### src/rtl/elevator_call_scheduler.sv
// LOOK-scheduled elevator call collector: latches call buttons, picks the next target floor
// and holds the door open for a dwell period at each stop. Optional macro: DOOR_HOLD_EN.
module elevator_call_scheduler #(
    parameter int NUM_FLOORS   = 10,
    parameter int FLOOR_W      = 4,
    parameter int DWELL_CYCLES = 16
) (
    input  logic                  clk,
    input  logic                  rst_n,
    input  logic [NUM_FLOORS-1:0] call_req,
    input  logic [FLOOR_W-1:0]    current_floor,
    input  logic                  car_idle,
`ifdef DOOR_HOLD_EN
    input  logic                  door_hold,
`endif
    output logic [FLOOR_W-1:0]    target_floor,
    output logic [NUM_FLOORS-1:0] pending,
    output logic                  door_open,
    output logic                  dir_up,
    output logic                  busy,
    output logic [1:0]            state_dbg
);

    localparam int CNT_W = (DWELL_CYCLES > 1) ? $clog2(DWELL_CYCLES) : 1;
    localparam logic [CNT_W-1:0] DWELL_LOAD = CNT_W'(DWELL_CYCLES - 1);

    typedef enum logic [1:0] {
        IDLE   = 2'd0,
        TRAVEL = 2'd1,
        DOOR   = 2'd2
    } state_e;

    state_e                  state_q, state_d;
    logic [NUM_FLOORS-1:0]   pending_q, pending_d;
    logic [FLOOR_W-1:0]      target_q, target_d;
    logic                    door_q, door_d;
    logic                    dir_q, dir_d;
    logic [CNT_W-1:0]        cnt_q, cnt_d;

    logic [NUM_FLOORS-1:0]   cur_onehot;
    logic [NUM_FLOORS-1:0]   clr_mask;
    logic [NUM_FLOORS-1:0]   call_eff;
    logic                    above_found, below_found;
    logic [FLOOR_W-1:0]      above_sel, below_sel;
    logic                    here_pending;
    logic                    cur_oor;
    logic                    hold;

`ifdef DOOR_HOLD_EN
    assign hold = door_hold;
`else
    assign hold = 1'b0;
`endif

    // Compare in 32 bits so NUM_FLOORS == 2**FLOOR_W does not wrap to zero.
    assign cur_oor = ({{(32-FLOOR_W){1'b0}}, current_floor} >= 32'(NUM_FLOORS));

    // Nearest pending floor strictly above (lowest) and strictly below (highest) the car.
    always_comb begin
        above_found = 1'b0;
        above_sel   = '0;
        below_found = 1'b0;
        below_sel   = '0;
        cur_onehot  = '0;
        for (int f = NUM_FLOORS - 1; f >= 0; f--) begin
            if (pending_q[f] && (FLOOR_W'(f) > current_floor)) begin
                above_found = 1'b1;
                above_sel   = FLOOR_W'(f);
            end
        end
        for (int f = 0; f < NUM_FLOORS; f++) begin
            if (pending_q[f] && (FLOOR_W'(f) < current_floor)) begin
                below_found = 1'b1;
                below_sel   = FLOOR_W'(f);
            end
            cur_onehot[f] = (FLOOR_W'(f) == current_floor);
        end
    end

    assign here_pending = |(pending_q & cur_onehot);

    always_comb begin
        state_d  = state_q;
        target_d = target_q;
        door_d   = door_q;
        dir_d    = dir_q;
        cnt_d    = cnt_q;
        clr_mask = '0;
        call_eff = call_req;

        // While dwelling, the button of the floor being served is ignored.
        if (state_q == DOOR) begin
            call_eff = call_req & ~cur_onehot;
        end

        if (cur_oor) begin
            state_d  = IDLE;
            target_d = '0;
            door_d   = 1'b0;
        end else begin
            unique case (state_q)
                IDLE: begin
                    target_d = current_floor;
                    if (here_pending) begin
                        state_d  = DOOR;
                        clr_mask = cur_onehot;
                        cnt_d    = DWELL_LOAD;
                        door_d   = 1'b1;
                    end else if (dir_q && above_found) begin
                        target_d = above_sel;
                        state_d  = TRAVEL;
                    end else if (below_found) begin
                        dir_d    = 1'b0;
                        target_d = below_sel;
                        state_d  = TRAVEL;
                    end else if (above_found) begin
                        dir_d    = 1'b1;
                        target_d = above_sel;
                        state_d  = TRAVEL;
                    end
                end
                TRAVEL: begin
                    if ((current_floor == target_q) && car_idle) begin
                        state_d  = DOOR;
                        clr_mask = cur_onehot;
                        cnt_d    = DWELL_LOAD;
                        door_d   = 1'b1;
                    end else if (dir_q && above_found && (above_sel < target_q)) begin
                        target_d = above_sel;
                    end else if (!dir_q && below_found && (below_sel > target_q)) begin
                        target_d = below_sel;
                    end
                end
                DOOR: begin
                    door_d = 1'b1;
                    if (hold) begin
                        cnt_d = DWELL_LOAD;
                    end else if (cnt_q == '0) begin
                        door_d  = 1'b0;
                        state_d = IDLE;
                    end else begin
                        cnt_d = cnt_q - CNT_W'(1);
                    end
                end
                default: begin
                    state_d = IDLE;
                    door_d  = 1'b0;
                end
            endcase
        end

        // Clear beats a simultaneous call for the same floor.
        pending_d = (pending_q | call_eff) & ~clr_mask;
    end

    always_ff @(posedge clk or negedge rst_n) begin
        if (!rst_n) begin
            state_q   <= IDLE;
            pending_q <= '0;
            target_q  <= '0;
            door_q    <= 1'b0;
            dir_q     <= 1'b1;
            cnt_q     <= '0;
        end else begin
            state_q   <= state_d;
            pending_q <= pending_d;
            target_q  <= target_d;
            door_q    <= door_d;
            dir_q     <= dir_d;
            cnt_q     <= cnt_d;
        end
    end

    assign target_floor = target_q;
    assign pending      = pending_q;
    assign door_open    = door_q;
    assign dir_up       = dir_q;
    assign busy         = (state_q != IDLE) || (pending_q != '0);
    assign state_dbg    = state_q;

endmodule

### config.mk
export PLATFORM = asap7
export DESIGN_NAME = elevator_call_scheduler
export DESIGN_NICKNAME = d
export VERILOG_FILES = /design/src/rtl/elevator_call_scheduler.sv
export SDC_FILE = /design/constraint.sdc
export NUM_CORES = 1
export LEC_CHECK = 0
export ABC_AREA = 0
export BUFFER_PORTS_ARGS = -buffer_cell BUFx2_ASAP7_75t_R
export CORE_MARGIN = 1
export CORE_UTILIZATION = 40
export CORNER = BC
export CTS_BUF_LIST = BUFx8_ASAP7_75t_R
export CTS_CLUSTER_DIAMETER = 20
export DETAILED_ROUTE_END_ITERATION = 6
export GPL_TIMING_DRIVEN = 0
export PLACE_DENSITY = 0.68
export SYNTH_ARGS = -nofsm -noshare
export SYNTH_HDL_FRONTEND = slang
export SYNTH_SLANG_ARGS = --single-unit
### constraint.sdc
# times in ps, capacitances in fF
create_clock -name clk -period 591 [get_ports clk]
set_input_delay 59.1 -clock clk [delete_from_list [all_inputs] [get_ports clk]]
set_output_delay 59.1 -clock clk [all_outputs]
set_load 2 [all_outputs]
[Yosys cells after proc, flatten, opt, wreduce, memory -nomap -nowiden]
Index checks and enable logic that the tools add are counted.
Word-level totals
  register bits: 22
  input bits: 17
  output and inout port bits: 19
  logic and storage cells: 169
Operators by class
  add/sub/neg operators: 1
  $lt $le $gt $ge: 22
  equality and inequality tests: 21
  muxes and demuxes: 70
  bitwise operators: 9
  reduce and logical (&&, ||, !) cells: 40
Operators with widths (count)
  4-bit two-way mux: 28
  10-bit two-way mux: 4
  10-bit AND: 3
  1-bit two-way mux: 26
  1-bit logical AND: 24
  10-bit inverter: 2
  10-bit case mux with 2 select lines: 1
  3-bit by 4-bit equality test with 1-bit output (first input constant): 4
  3-bit by 4-bit greater-than comparator with 1-bit output (first input constant): 4
  3-bit by 4-bit < comparator with 1-bit output (first input constant): 4
  2-bit two-way mux: 7
  4-bit case mux with 3 select lines: 1
  10-bit OR: 1
  5-bit AND reduction: 2
  10-bit nonzero test: 1
  10-bit OR reduction: 1
  3-bit != test (second input constant): 3
  2-bit by 4-bit equality test with 1-bit output (first input constant): 2
  4-bit equality test (first input constant): 2
  2-bit by 4-bit greater-than comparator with 1-bit output (first input constant): 2
  4-bit greater-than comparator (first input constant): 2
  4-bit logical NOT: 2
  1-bit by 4-bit < comparator with 1-bit output (first input constant): 2
  2-bit by 4-bit < comparator with 1-bit output (first input constant): 2
  other kinds (25): 33

[Longest topological paths before layout]
Gate-level depths: netlist of run 1.
  depth after elaboration: 19
  mapped depth: 12
  depth with buffers taken out: 9

[Least setup slack after synthesis of run 1]
No wires, ideal clock.
  path kind: input to register
  start: in current_floor[2]
  end: reg target_q[3] (netlist: target_floor[3])
  setup time: 14.7 ps
  data arrival time: 293.4 ps
  data required time: 576.3 ps
  setup slack: 282.9 ps
  cell stages on the path: 11
  buffers on the path: 2
  path through: BUFx3 > BUFx4f > NOR2x1 > AOI211x1 > AND4x1 > XNOR2x2 > OA211x2 > AOI21x1 > AO211x2 > AND5x1 > AO21x2
Between the ends
  cells in the longest elaborated chain, start to end: 17
  elaborated cells between the ends (all ways): 109
  classes of those cells: order compare (22); eq/ne (12); mux (46); bitwise (1); reduce/logical (28)
RTL lines
  start: declaration: line 11  | input logic [FLOOR_W-1:0] current_floor,
  4-bit greater-than comparator / 1-bit by 4-bit < comparator with 1-bit output (equally long branches): line 66, 72
  1-bit logical AND (on tied branches): line 66, 72
  4-bit two-way mux, or another cell as far along (9 in a row): line 66  | if (pending_q[f] && (FLOOR_W'(f) > current_floor)) begin
  4-bit < comparator, or another cell as far along: line 128  | end else if (dir_q && above_found && (above_sel < target_q)) begin
  1-bit logical AND / 4-bit two-way mux (equally long branches): line 128, 112
  4-bit two-way mux (on tied branches): line 128, 109
  4-bit two-way mux (on tied branches): line 123, 104
  4-bit case mux with 2 select lines: line 101  | unique case (state_q)
  4-bit two-way mux: line 96  | if (cur_oor) begin
  end signal: assignment: line 167  | target_q <= target_d;
  end: declaration: line 35  | logic [FLOOR_W-1:0] target_q, target_d;
Parallel ways exist; a longest one is shown, timed or not. The select of a mux whose other input is x is not followed.
A chain may end at the register's enable or synchronous reset.

[Final worst setup path of run 1]
  start: reg pending_q[5] (netlist: pending[5])
  end: reg target_q[2] (netlist: target_floor[2])
Between the ends
  cells in the longest elaborated chain, start to end: 12
  elaborated cells between the ends (all ways): 41
  classes of those cells: order compare (2); eq/ne (1); mux (29); bitwise (1); reduce/logical (8)
RTL lines
  start: declaration: line 34  | logic [NUM_FLOORS-1:0] pending_q, pending_d;
  start signal: assignment: line 166  | pending_q <= pending_d;
  1-bit logical AND: line 66
  4-bit two-way mux / 1-bit two-way mux (equally long branches) (5 in a row): line 66
  4-bit < comparator, or another cell as far along: line 128
  1-bit logical AND / 4-bit two-way mux (equally long branches): line 128, 112
  4-bit two-way mux (on tied branches): line 128, 109
  4-bit two-way mux (on tied branches): line 123, 104
  4-bit case mux with 2 select lines: line 101
  4-bit two-way mux: line 96
Parallel ways exist; a longest one is shown, timed or not. The select of a mux whose other input is x is not followed.

==> impl_results.rst, run 1 <==
.. list-table::
   :header-rows: 1

   * - Metric
     - Value
   * - Outcome
     - complete, no violations
   * - Largest net degree at the start of global routing
     - 23
   * - Busiest layer in global routing
     - M2
   * - Avg Cell Area, Syn
     - 0.116 um2
   * - Final core utilization
     - 47.0%
   * - Via count of the routed design
     - 3409
   * - Largest stage delay, worst path
     - 40 ps
   * - Post-Route WL
     - 930 um
   * - # diodes
     - 0
   * - Fin crit period
     - 308 ps
   * - Post-route standard cell area excluding fillers
     - 44.6 um2
   * - Initial drt markers
     - 132
   * - RD Place Congestion
     - 0.581
   * - Warnings from Yosys
     - 1
   * - Post-synthesis cell type count
     - 43
   * - Number of remaining DRC errors
     - 0
   * - Number of resized instances in the post-cts repair step
     - 0
   * - Area of the mapped netlist
     - 38.7 um2
   * - Data arrival time of the worst path
     - 329 ps
   * - Power Dens Cells
     - 7910 nW/um2
   * - Total of hold buffers inserted after clock tree synthesis
     - 0
   * - Final routed wire length divided by cell count
     - 2.01 um
   * - Global routing usage summed across all routing layers
     - 8.05%
   * - Global-route M2 utilization
     - 18.4%
   * - Peak VDD IR
     - 2.61 mV
   * - Routed wire length on M3
     - 472 um
   * - Library cell with the highest instance count after synthesis
     - INVx1_ASAP7_75t_R
   * - Number of global-route vias before repair
     - 3009
   * - Relative slew slack
     - 75.8%
   * - Ranking of synthesized cells by instance count
     - 49 x INVx1_ASAP7_75t_R, 28 x AO21x1_ASAP7_75t_R, 22 x DFFASRHQNx1_ASAP7_75t_R, 22 x NAND2x1_ASAP7_75t_R
   * - Portion of the clock cycle consumed by the worst path in the final layout
     - 52.1%
   * - Final setup violating endpoints
     - 0
   * - Post-CTS Repair Setup Buffers
     - 0
   * - Cell type contributing the most total cell area after synthesis
     - DFFASRHQNx1_ASAP7_75t_R
   * - Clock network fraction of design power
     - 12.3%
   * - Sequential area share after synthesis
     - 21.6%
   * - Number of max-cap violations
     - 0
   * - Synth area leaders
     - DFFASRHQNx1_ASAP7_75t_R 22%, AO21x1_ASAP7_75t_R 6.3%, INVx1_ASAP7_75t_R 5.5%
   * - Syn-to-layout area delta
     - 15.4%
   * - Cell at the root of the clock tree
     - BUFx8_ASAP7_75t_R
   * - RSZ-0062 raised after global routing
     - no
   * - Proportion of netlist area held by the largest area contributor
     - 21.6%
   * - Number of max-slew violations in the final report
     - 0
   * - Vias per std cell
     - 7.36
   * - WL M2
     - 348 um
   * - Share of final-layout standard cells stronger than drive strength 1
     - 34.8%
   * - FMAX
     - 3250 MHz
   * - Width of the die
     - 11.8 um
   * - Net total in the final layout
     - 409
   * - Worst skew pair latency
     - 36 ps
   * - Actual transition at the worst max-transition pin
     - 77.4 ps
   * - Total of flip-flops plus latches after synthesis
     - 22
   * - Crit path launch type
     - flip-flop
   * - Critical path class
     - reg2reg
   * - Top delay family on crit path
     - compound AO/OA/AOI/OAI gates
   * - Full die area
     - 140 um2
   * - Total M4 wirelength after detailed routing
     - 86 um
   * - Reg clk slew, reported paths
     - 15 ps
   * - Port-buffer cells
     - 32
   * - Net switching power of the design
     - 0.000156 W
   * - Highest-delay cell along the critical path
     - DFFASRHQNx1_ASAP7_75t_R
   * - Grt total ovfl
     - 0
   * - Count of mapped cells out of synthesis
     - 334
   * - Critical Path, Cell by Cell
     - BUFx2 -> AND2x2 -> OA21x2 -> AND4x1 -> XNOR2x2 -> OA211x2 -> AOI21x1 -> AO211x2 -> AND4x1 -> AO32x2
   * - First-pass GRT wire length
     - 1.46 mm
   * - Power share of the combinational group
     - 66.0%
   * - Post-route antenna net violation count
     - 0
   * - Starting utilization of the core area
     - 40.7%
   * - GR Util M4
     - 1.77%
   * - Clock Tree Buf Depth
     - 2
   * - Final TNS setup
     - 0 ps
   * - Maximum fanout count along the critical path
     - 8
   * - P_leak
     - 25.8 nW
   * - Die extent in y
     - 11.8 um
   * - Portion of total power attributed to sequential cells
     - 21.8%
   * - Worst path most repeated cell
     - AND4x1_ASAP7_75t_R
   * - Required time of the critical path
     - 612 ps
   * - Count of standard-cell rows
     - 36
   * - Core region area
     - 95.0 um2
   * - Boundary Pins
     - 36
   * - Number of filler instances in the final layout
     - 560
   * - Buf/Inv on CP
     - 1
   * - Cts bufs inserted
     - 3
   * - GR M3 Demand/Resource
     - 17.3%
   * - Detailed-router iteration count before antenna repair
     - 3
   * - Ys flop type
     - DFFASRHQNx1_ASAP7_75t_R
   * - Skew final
     - 2.56 ps
   * - Internal power of the cells
     - 0.000198 W
   * - Ys async rst share
     - 100%
   * - Estimated wirelength of the detail-placed design
     - 751 um
   * - Post-Place Cell Area
     - 44.0 um2
   * - Nature of the critical path endpoint
     - flip-flop
   * - Proportion of total power due to net switching
     - 44.0%
   * - Final total power
     - 0.000353 W
   * - CTS H-Tree Depth
     - 1
   * - CTS sink count
     - 22
   * - Hold crit path type
     - in2async
   * - Number of hold violations in the final report
     - 0
   * - Clock tree from TritonCTS
     - done
[worst paths after layout]
| path | start | to | slack (ps) | cells past startpoint |
|---|---|---|---|---|
| setup / recovery | pending[5]$_DFF_PN0_ | target_floor[2]$_DFFE_PN0P_ | 283 | 10 |
| hold / removal | rst_n | target_floor[1]$_DFFE_PN0P_ | 33 | 1 |
| setup reg to reg | pending[5]$_DFF_PN0_ | target_floor[2]$_DFFE_PN0P_ | 283 | 10 |
| hold reg to reg | cnt_q[3]$_DFFE_PN0P_ | cnt_q[3]$_DFFE_PN0P_ | 39 | 1 |
| max in group asynchronous | rst_n | dir_up$_DFFE_PN1P_ | 520 | 1 |
| min in group clk | cnt_q[3]$_DFFE_PN0P_ | cnt_q[3]$_DFFE_PN0P_ | 39 | 1 |
[metrics by stage]
| step | setup slack, ps | instances | hold slack [ps] |
|---|---|---|---|
| floorplan | 283 | 355 | 33.3 |
| global placement | 260 | 459 | 38.5 |
| global route | 279 | 463 | 35.6 |
| detailed placement | 258 | 459 | 38.8 |
| CTS | 289 | 463 | 35.1 |
| finish | 283 | 463 | 32.8 |
[state kept, by name, summed over array words and instances, names as in the netlist]
signal and flops:
door_open 1, pending 10, cnt_q 4, dir_up 1, target_floor 4, state_dbg 2
[kinds of logic after synthesis]
group | count (synthesis) | synth area share [%]
other cells | 1 | 0.113
flops | 22 | 21.6
buf+inv | 71 | 10.5
xor+xnor | 8 | 3.35
simple gates | 112 | 27.3
compound gates | 120 | 37.2
[metal layers]
| metal | share of wire [%] | vias up |
|---|---|---|
| M6 | 0 | 0 |
| M2 | 37 | 1870 |
| M5 | 2.4 | 0 |
| M3 | 51 | 228 |
| M1 | - | 1287 |
| M4 | 9.2 | 24 |
| M7 | 0 | - |
[power groups by stage]
stage | combinational (W) | sequential, W | clock, W
global placement | 0.000230 | 0.0000784 | 0
floorplan | 0.000199 | 0.0000770 | 0
global route | 0.000242 | 0.0000779 | 0.0000451
detailed placement | 0.000232 | 0.0000785 | 0
finish | 0.000233 | 0.0000770 | 0.0000433
CTS | 0.000232 | 0.0000772 | 0.0000440
[final cells by class]
cell class | instances | area [um2] | area share [%]
multi-input cells | 240 | 26.2 | 58.8
flip-flops and latches | 22 | 8.34 | 18.7
repair buffers | 32 | 2.33 | 5.23
inverters | 49 | 2.14 | 4.80
well taps | 72 | 2.10 | 4.70
plain buffers | 22 | 1.92 | 4.31
tie cells | 22 | 0.962 | 2.16
clock buffers | 3 | 0.525 | 1.18
clock inverters | 1 | 0.0729 | 0.163
[cell usage in the layout, fill, tap and decap left out, drive strengths merged, types with 5 or more instances in the layout]
| master | count |
|---|---|
| OR4 | 6 |
| AND4 | 11 |
| BUF | 57 |
| AND3 | 7 |
| INV | 50 |
| OAI22 | 5 |
| AOI21 | 7 |
| NAND2 | 22 |
| TIEHI | 22 |
| OAI21 | 15 |
| OR2 | 10 |
| AO21 | 29 |
| OR3 | 14 |
| DFFASRHQN | 22 |
| AOI22 | 5 |
| AO32 | 12 |
| OA21 | 19 |
| OA211 | 8 |
| AND2 | 19 |
| NOR2 | 13 |
[worst register-to-register path, delay by kind of cell, from the launching register on]
| kind | cells | stage delay, ps |
|---|---|---|
| buffers and inverters | 1 | 24 |
| flip-flops | 1 | 40 |
| XOR/XNOR | 1 | 28 |
| AND/OR/NAND/NOR | 3 | 81 |
| AO/OA/AOI/OAI | 5 | 121 |
No activity file was read; power rests on OpenSTA's default activity.
==> run 2, diff against run 1 <==
--- a/config.mk
+++ b/config.mk
@@ -5,7 +5,7 @@
 export SDC_FILE = /design/constraint.sdc
 export NUM_CORES = 1
 export LEC_CHECK = 0
-export ABC_AREA = 0
+export ABC_AREA = 1
 export BUFFER_PORTS_ARGS = -buffer_cell BUFx2_ASAP7_75t_R
 export CORE_MARGIN = 1
 export CORE_UTILIZATION = 40
==> constraint.sdc (replaced) <==
# times in ps, capacitances in fF
create_clock -name clk -period 290 [get_ports clk]
set_input_delay 29 -clock clk [delete_from_list [all_inputs] [get_ports clk]]
set_output_delay 29 -clock clk [all_outputs]
set_load 2 [all_outputs]
==> run 2 against run 1 <==
Net effect: final cell count rose by 4.3%; hold slack lost 29 ps; die area is 3.1% higher; critical path type unchanged; largest power group unchanged.
==> impl_results.rst, run 2 <==
.. list-table::
   :header-rows: 1

   * - Metric
     - Value
   * - Power share of the combinational group
     - 67.6%
   * - Final setup violating endpoints
     - 0
   * - Placement Setup Slack
     - -31.5 ps
   * - Hold crit path type
     - in2async
   * - Avg Cell Area, Syn
     - 0.117 um2
   * - Required time of the critical path
     - 312 ps
   * - CTS H-Tree Depth
     - 1
   * - Final standard cell count with taps included and fillers excluded
     - 483
   * - Detailed-router iteration count before antenna repair
     - 3
   * - Clock Tree Buf Depth
     - 2
   * - Post-synthesis cell type count
     - 34
   * - Share of final-layout standard cells stronger than drive strength 1
     - 29.9%
   * - Nature of the critical path endpoint
     - flip-flop
   * - Area of the mapped netlist
     - 40.1 um2
   * - Width of the die
     - 12.0 um
   * - Critical path class
     - reg2reg
   * - Sequential area share after synthesis
     - 20.8%
   * - Via count of the routed design
     - 3066
   * - Number of filler instances in the final layout
     - 522
   * - Power Dens Cells
     - 17900 nW/um2
   * - P_leak
     - 27.8 nW
   * - Largest net degree at the start of global routing
     - 23
   * - FMAX
     - 3560 MHz
   * - Die extent in y
     - 12.0 um
   * - Clock tree from TritonCTS
     - done
   * - Proportion of netlist area held by the largest area contributor
     - 20.8%
   * - RD Place Congestion
     - 0.590
   * - # diodes
     - 0
   * - Clock network fraction of design power
     - 12.0%
   * - RSZ-0062 raised after global routing
     - no
   * - Total of hold buffers inserted after clock tree synthesis
     - 0
   * - Synth area leaders
     - DFFASRHQNx1_ASAP7_75t_R 21%, OAI21x1_ASAP7_75t_R 11%, AOI21x1_ASAP7_75t_R 10%
   * - Fin crit period
     - 281 ps
   * - Final Worst Setup Slack
     - 9.39 ps
   * - Most frequent standard cell in the layout excluding fill and tap cells
     - INVx1_ASAP7_75t_R
   * - Core region area
     - 96.6 um2
   * - Relative slew slack
     - 73.4%
   * - Ys async rst share
     - 100%
   * - Post-route antenna net violation count
     - 0
   * - Outcome
     - complete, no violations
   * - Net switching power of the design
     - 0.000429 W
   * - Cell type contributing the most total cell area after synthesis
     - DFFASRHQNx1_ASAP7_75t_R
   * - Number of remaining DRC errors
     - 0
   * - Most frequent cells in the layout
     - 54 x INVx1_ASAP7_75t_R, 38 x OAI21x1_ASAP7_75t_R, 36 x BUFx2_ASAP7_75t_R
   * - Number of max-cap violations
     - 0
   * - Net total in the final layout
     - 429
   * - Count of standard-cell rows
     - 36
   * - Full die area
     - 144 um2
   * - Portion of total power attributed to sequential cells
     - 20.3%
   * - First-pass GRT wire length
     - 1.42 mm
   * - Portion of the clock cycle consumed by the worst path in the final layout
     - 96.8%
   * - Starting utilization of the core area
     - 41.5%
   * - Number of global-route vias before repair
     - 2955
   * - Final core utilization
     - 49.0%
   * - Ys flop type
     - DFFASRHQNx1_ASAP7_75t_R
   * - Number of max-slew violations in the final report
     - 0
   * - Port-buffer cells
     - 33
   * - Cts bufs inserted
     - 3
   * - Skew final
     - 1.89 ps
   * - Final total power
     - 0.000848 W
   * - Post-Route WL
     - 874 um
   * - Storage element area
     - 8.34 um2
   * - Ranking of synthesized cells by instance count
     - 57 x INVx1_ASAP7_75t_R, 38 x OAI21x1_ASAP7_75t_R, 35 x AOI21x1_ASAP7_75t_R, 35 x NAND2x1_ASAP7_75t_R, 26 x NOR2x1_ASAP7_75t_R
   * - Area taken by multi-input logic gates
     - 27.1 um2
   * - Number of hold violations in the final report
     - 0
   * - CTS sink count
     - 22
   * - Peak VDD IR
     - 4.72 mV
   * - Flip-flop count of the largest register, all copies and words added
     - 10
   * - Crit path launch type
     - flip-flop
   * - Cell count after placement
     - 469
   * - Library cell with the highest instance count after synthesis
     - INVx1_ASAP7_75t_R
   * - Actual transition at the worst max-transition pin
     - 85.1 ps
   * - Cell at the root of the clock tree
     - BUFx8_ASAP7_75t_R
   * - Internal power of the cells
     - 0.000419 W
   * - Global routing usage summed across all routing layers
     - 7.41%
   * - Maximum fanout count along the critical path
     - 8
   * - Syn-to-layout area delta
     - 18.0%
   * - Proportion of total power due to net switching
     - 50.5%
   * - Count of mapped cells out of synthesis
     - 343
   * - Total of flip-flops plus latches after synthesis
     - 22
   * - Worst skew pair latency
     - 35 ps
   * - Reg clk slew, reported paths
     - 13 ps
   * - Data arrival time of the worst path
     - 303 ps
   * - Final routed wire length divided by cell count
     - 1.81 um
   * - Vias per std cell
     - 6.35
   * - Boundary Pins
     - 36
   * - Initial drt markers
     - 56
   * - Warnings from Yosys
     - 1
   * - Grt total ovfl
     - 0
   * - Estimated wirelength of the detail-placed design
     - 716 um
## run 2: cell types whose count changed in the layout (fill, tap and decap cells not counted), moves of 11 or more
| cell | change |
|---|---|
| NOR2x2_ASAP7_75t_R | +12 |
| OR3x1_ASAP7_75t_R | -14 |
| AND4x1_ASAP7_75t_R | -11 |
| NAND2x1_ASAP7_75t_R | +12 |
| AO21x1_ASAP7_75t_R | -11 |
| OA21x2_ASAP7_75t_R | -11 |
| OAI21x1_ASAP7_75t_R | +23 |
| AO32x1_ASAP7_75t_R | -11 |
| AOI21x1_ASAP7_75t_R | +28 |
| NOR2x1_ASAP7_75t_R | +13 |
## run 2: cell type report
type                       instances  share of cell area [%]
tap                               72                    4.43
tie                               22                    2.03
multi-input combinational        240                    57.3
buffer                            11                    2.93
timing repair buffer              43                    7.18
sequential                        22                    17.6
inverter                          69                    7.05
clock buffer                       4                    1.48
## run 2: worst max-delay path, stage by stage, from the launching register on
cell and delay [ps]:
DFFASRHQNx1_ASAP7_75t_R 49, INVx1_ASAP7_75t_R 19, AND3x1_ASAP7_75t_R 18, AOI21x1_ASAP7_75t_R 9, AND3x1_ASAP7_75t_R 23, NAND2x2_ASAP7_75t_R 15, INVx3_ASAP7_75t_R 13, NAND2x2_ASAP7_75t_R 10
NAND2x2_ASAP7_75t_R 11, NOR2x2_ASAP7_75t_R 21, INVx3_ASAP7_75t_R 15, OAI21x1_ASAP7_75t_R 25, AO21x1_ASAP7_75t_R 25, NAND2x1_ASAP7_75t_R 8
## run 2: metal layers
metal / global-route usage, % / wire [um] / part of all wire, %
M5: 1.66 / 22 / 2.5
M3: 15.8 / 456 / 52
M2: 17.2 / 328 / 38
M6: 0 / 0 / 0
M7: 0 / 0 / 0
M4: 1.17 / 65 / 7.4
## run 2: timing repair
action                     4_1_cts  5_1_grt
pin swaps                        1        1
setup buffers                    3        7
setup endpoints to repair        4        4
resized for setup                2        2
## run 2: through the flow
stage               hold WS [ps]  TNS, ps  area (um2)
floorplan                   3.21        0        41.0
global placement            39.5     -146        45.5
detailed placement          39.8     -156        45.5
CTS                         4.72        0        46.6
global route                5.49        0        47.3
finish                      3.76        0        47.3
## run 2: final timing paths
| path | startpoint | to | slack (ps) | cells after the start |
|---|---|---|---|---|
| max reg2reg | pending[3]$_DFF_PN0_ | cnt_q[2]$_DFFE_PN0P_ | 9 | 13 |
| max in group asynchronous | rst_n | dir_up$_DFFE_PN1P_ | 247 | 1 |
| max | pending[3]$_DFF_PN0_ | cnt_q[2]$_DFFE_PN0P_ | 9 | 13 |
| min in group clk | call_req[8] | pending[8]$_DFF_PN0_ | 16 | 4 |
| min | rst_n | pending[6]$_DFF_PN0_ | 4 | 1 |
| min reg2reg | pending[6]$_DFF_PN0_ | pending[6]$_DFF_PN0_ | 43 | 1 |
## run 2: power by group through the flow
stage	sequential, W	combinational, W	clock, W
floorplan	0.000171	0.000487	0
global placement	0.000174	0.000561	0
detailed placement	0.000175	0.000564	0
CTS	0.000172	0.000568	0.000104
global route	0.000174	0.000600	0.000107
finish	0.000172	0.000574	0.000102
## run 2: kinds of logic (layout without fill, tap and decap cells)
kind of cell | count (synthesis) | after routing | synth area share, %
simple gates | 124 | 124 | 33.8
compound gates | 111 | 111 | 31.6
other cells | 1 | 22 | 0.109
buf+inv | 80 | 127 | 11.7
xor+xnor | 5 | 5 | 2.03
flops | 22 | 22 | 20.8
==> run 3, diff against run 2 <==
--- a/config.mk
+++ b/config.mk
@@ -11,10 +11,10 @@
 export CORE_UTILIZATION = 40
 export CORNER = BC
 export CTS_BUF_LIST = BUFx8_ASAP7_75t_R
-export CTS_CLUSTER_DIAMETER = 20
+export CTS_CLUSTER_DIAMETER = 8
 export DETAILED_ROUTE_END_ITERATION = 6
 export GPL_TIMING_DRIVEN = 0
-export PLACE_DENSITY = 0.68
+export PLACE_DENSITY = 0.7
 export SYNTH_ARGS = -nofsm -noshare
 export SYNTH_HDL_FRONTEND = slang
 export SYNTH_SLANG_ARGS = --single-unit
==> constraint.sdc (replaced) <==
# times in ps, capacitances in fF
create_clock -name clk -period 248 [get_ports clk]
set_input_delay 24.8 -clock clk [delete_from_list [all_inputs] [get_ports clk]]
set_output_delay 24.8 -clock clk [all_outputs]
set_load 2 [all_outputs]
==> run 3 against run 2 <==
Net effect: the run now ends with negative setup slack unresolved; register-to-register slack got worse by 32 ps; clock skew up 0.14 ps; sequential power increased by 17%; first-iteration DRC count shrank 20%; non-clock buffer count rose by 32; clock-buffer cell count unchanged; hold slack better by 5.9 ps; sequential share of layout area shrank 1.2 points; total power rose by 23%; via count up 7.0%.
==> impl_results.rst, run 3 (synthesis results as in run 2) <==
.. list-table::
   :header-rows: 1

   * - Metric
     - Value
   * - Outcome
     - finished with violations
   * - Failing checks
     - negative setup slack
   * - Number of max-cap violations
     - 0
   * - Port-buffer cells
     - 33
   * - Width of the die
     - 12.0 um
   * - Relative slew slack
     - 75.7%
   * - P_leak
     - 31.8 nW
   * - Maximum fanout count along the critical path
     - 6
   * - Number of remaining DRC errors
     - 0
   * - Largest net degree at the start of global routing
     - 23
   * - Most frequent cells in the layout
     - 45 x INVx1_ASAP7_75t_R, 39 x BUFx3_ASAP7_75t_R, 38 x OAI21x1_ASAP7_75t_R
   * - Final setup violating endpoints
     - 4
   * - Number of max-slew violations in the final report
     - 0
   * - Boundary Pins
     - 36
   * - Syn-to-layout area delta
     - 26.7%
   * - Peak VDD IR
     - 5.55 mV
   * - Cell at the root of the clock tree
     - BUFx8_ASAP7_75t_R
   * - Reg clk slew, reported paths
     - 14 ps
   * - Number of filler instances in the final layout
     - 515
   * - Post-Place Cell Area
     - 45.9 um2
   * - Post-route worst hold slack
     - 9.69 ps
   * - Skew final
     - 2.03 ps
   * - CTS sink count
     - 22
   * - Number of global-route vias before repair
     - 3052
   * - Final standard cell count with taps included and fillers excluded
     - 515
   * - CTS H-Tree Depth
     - 1
   * - Clock tree from TritonCTS
     - done
   * - Core region area
     - 96.6 um2
   * - Largest stage delay, worst path
     - 53 ps
   * - Hold crit path type
     - in2async
   * - Estimated wirelength of the detail-placed design
     - 722 um
   * - Required time of the critical path
     - 269 ps
   * - Nature of the critical path endpoint
     - flip-flop
   * - Grt total ovfl
     - 0
   * - Data arrival time of the worst path
     - 292 ps
   * - Buf/Inv on CP
     - 2
   * - Die extent in y
     - 12.0 um
   * - Post-route standard cell area excluding fillers
     - 50.8 um2
   * - Cts bufs inserted
     - 3
   * - Share of final-layout standard cells stronger than drive strength 1
     - 37.7%
   * - Starting utilization of the core area
     - 41.5%
   * - Area taken by multi-input logic gates
     - 27.4 um2
   * - Fin crit period
     - 271 ps
   * - Most frequent standard cell in the layout excluding fill and tap cells
     - INVx1_ASAP7_75t_R
   * - Final total power
     - 0.00104 W
   * - Final core utilization
     - 52.6%
   * - Net total in the final layout
     - 461
   * - Crit path launch type
     - flip-flop
   * - Portion of the clock cycle consumed by the worst path in the final layout
     - 109%
   * - Top delay family on crit path
     - simple AND/OR/NAND/NOR gates
   * - Full die area
     - 144 um2
   * - Power Dens Cells
     - 20500 nW/um2
   * - Total M4 wirelength after detailed routing
     - 65 um
   * - Clock Tree Buf Depth
     - 2
   * - First-pass GRT wire length
     - 1.42 mm
   * - Routed wire length on M3
     - 484 um
   * - Actual transition at the worst max-transition pin
     - 77.6 ps
   * - Worst skew pair latency
     - 35 ps
   * - Vias per std cell
     - 6.37
   * - Post-route antenna net violation count
     - 0
   * - RD Place Congestion
     - 0.600
   * - RSZ-0062 raised after global routing
     - yes
   * - Final routed wire length divided by cell count
     - 1.73 um
   * - Detailed-router iteration count before antenna repair
     - 3
   * - Critical path class
     - reg2reg
   * - Post-Route WL
     - 890 um
   * - Via count of the routed design
     - 3282
   * - Initial drt markers
     - 45
   * - Highest-delay cell along the critical path
     - DFFASRHQNx1_ASAP7_75t_R
   * - Storage element area
     - 8.34 um2
   * - Setup slack of the most critical reg-to-reg path
     - -23 ps
   * - Critical Path, Cell by Cell
     - NOR2x1 -> OAI21x1 -> NAND2x1 -> NOR2x2 -> INVx2 -> NAND2x2 -> XOR2x2 -> NAND2x1 -> NOR2x1 -> AOI21x1 -> BUFx6f -> OA21x2 -> NAND2x1 -> AOI21x1 -> NOR2x1
   * - FMAX
     - 3690 MHz
   * - Global routing usage summed across all routing layers
     - 7.43%
   * - Final Worst Setup Slack
     - -22.8 ps
   * - Cell count after placement
     - 469
   * - Count of standard-cell rows
     - 36
   * - Number of hold violations in the final report
     - 0
   * - # diodes
     - 0
   * - Flip-flop count of the largest register, all copies and words added
     - 10
   * - WL M2
     - 316 um
==> run 3: cell types whose count changed in the layout (fill, tap and decap cells not counted), sizes merged <==
cell  previous run  this run
BUF             58        90
==> run 3: area by class of cell <==
| type | count | area share (%) |
|---|---|---|
| well taps | 72 | 4.13 |
| inverters | 69 | 6.83 |
| tie cells | 22 | 1.89 |
| multi-input cells | 240 | 53.8 |
| plain buffers | 11 | 3.16 |
| flip-flops and latches | 22 | 16.4 |
| clock buffers | 4 | 1.38 |
| repair buffers | 75 | 12.4 |
==> run 3: stage by stage <==
step                setup TNS (ps)  setup slack [ps]
finish                       -86.7             -22.8
detailed placement            -591             -74.7
floorplan                     -154             -28.0
global route                  -122             -31.6
CTS                          -85.4             -22.1
global placement              -581             -72.7
==> run 3: what timing repair did <==
action | in CTS | in global routing
pin swaps | 13 | 16
setup endpoints to repair | 10 | 10
resized for setup | 7 | 4
hold buffers | 1 | 0
setup buffers | 22 | 19
hold endpoints to repair | 1 | 0
==> run 3: final timing paths <==
kind,cells after the start,from,to
worst max-delay path,15,pending[7]$_DFF_PN0_,target_floor[0]$_DFFE_PN0P_
worst min-delay path,2,rst_n,pending[7]$_DFF_PN0_
worst max register to register,15,pending[7]$_DFF_PN0_,target_floor[0]$_DFFE_PN0P_
worst min register to register,1,cnt_q[1]$_DFFE_PN0P_,cnt_q[1]$_DFFE_PN0P_
max in group asynchronous,2,rst_n,dir_up$_DFFE_PN1P_
min in group clk,4,call_req[2],pending[2]$_DFF_PN0_
==> run 3: power breakdown <==
| part | internal, W | switching, W |
|---|---|---|
| registers | 0.000172 | 0.0000294 |
| clock network | 0.0000731 | 0.0000467 |
| logic | 0.000284 | 0.000437 |
| total | 0.000529 | 0.000514 |
==> run 3: layer usage <==
layer  part of all wire (%)  vias to the layer above  GRT usage, %
M7                        0                        -             0
M6                        0                        0             0
M1                        -                     1283             -
M5                      2.6                        0          1.74
M3                       54                      175          16.9
M2                       36                     1794          16.2
M4                      7.3                       30         0.787
==> run 3: worst register-to-register path, stage delays in order (launching register included) <==
cell and delay [ps]:
DFFASRHQNx1_ASAP7_75t_R 53, NOR2x1_ASAP7_75t_R 15, OAI21x1_ASAP7_75t_R 12, NAND2x1_ASAP7_75t_R 20
NOR2x2_ASAP7_75t_R 15, INVx2_ASAP7_75t_R 10, NAND2x2_ASAP7_75t_R 9, XOR2x2_ASAP7_75t_R 26
NAND2x1_ASAP7_75t_R 7, NOR2x1_ASAP7_75t_R 11, AOI21x1_ASAP7_75t_R 16, BUFx6f_ASAP7_75t_R 20
OA21x2_ASAP7_75t_R 18, NAND2x1_ASAP7_75t_R 9, AOI21x1_ASAP7_75t_R 9, NOR2x1_ASAP7_75t_R 8
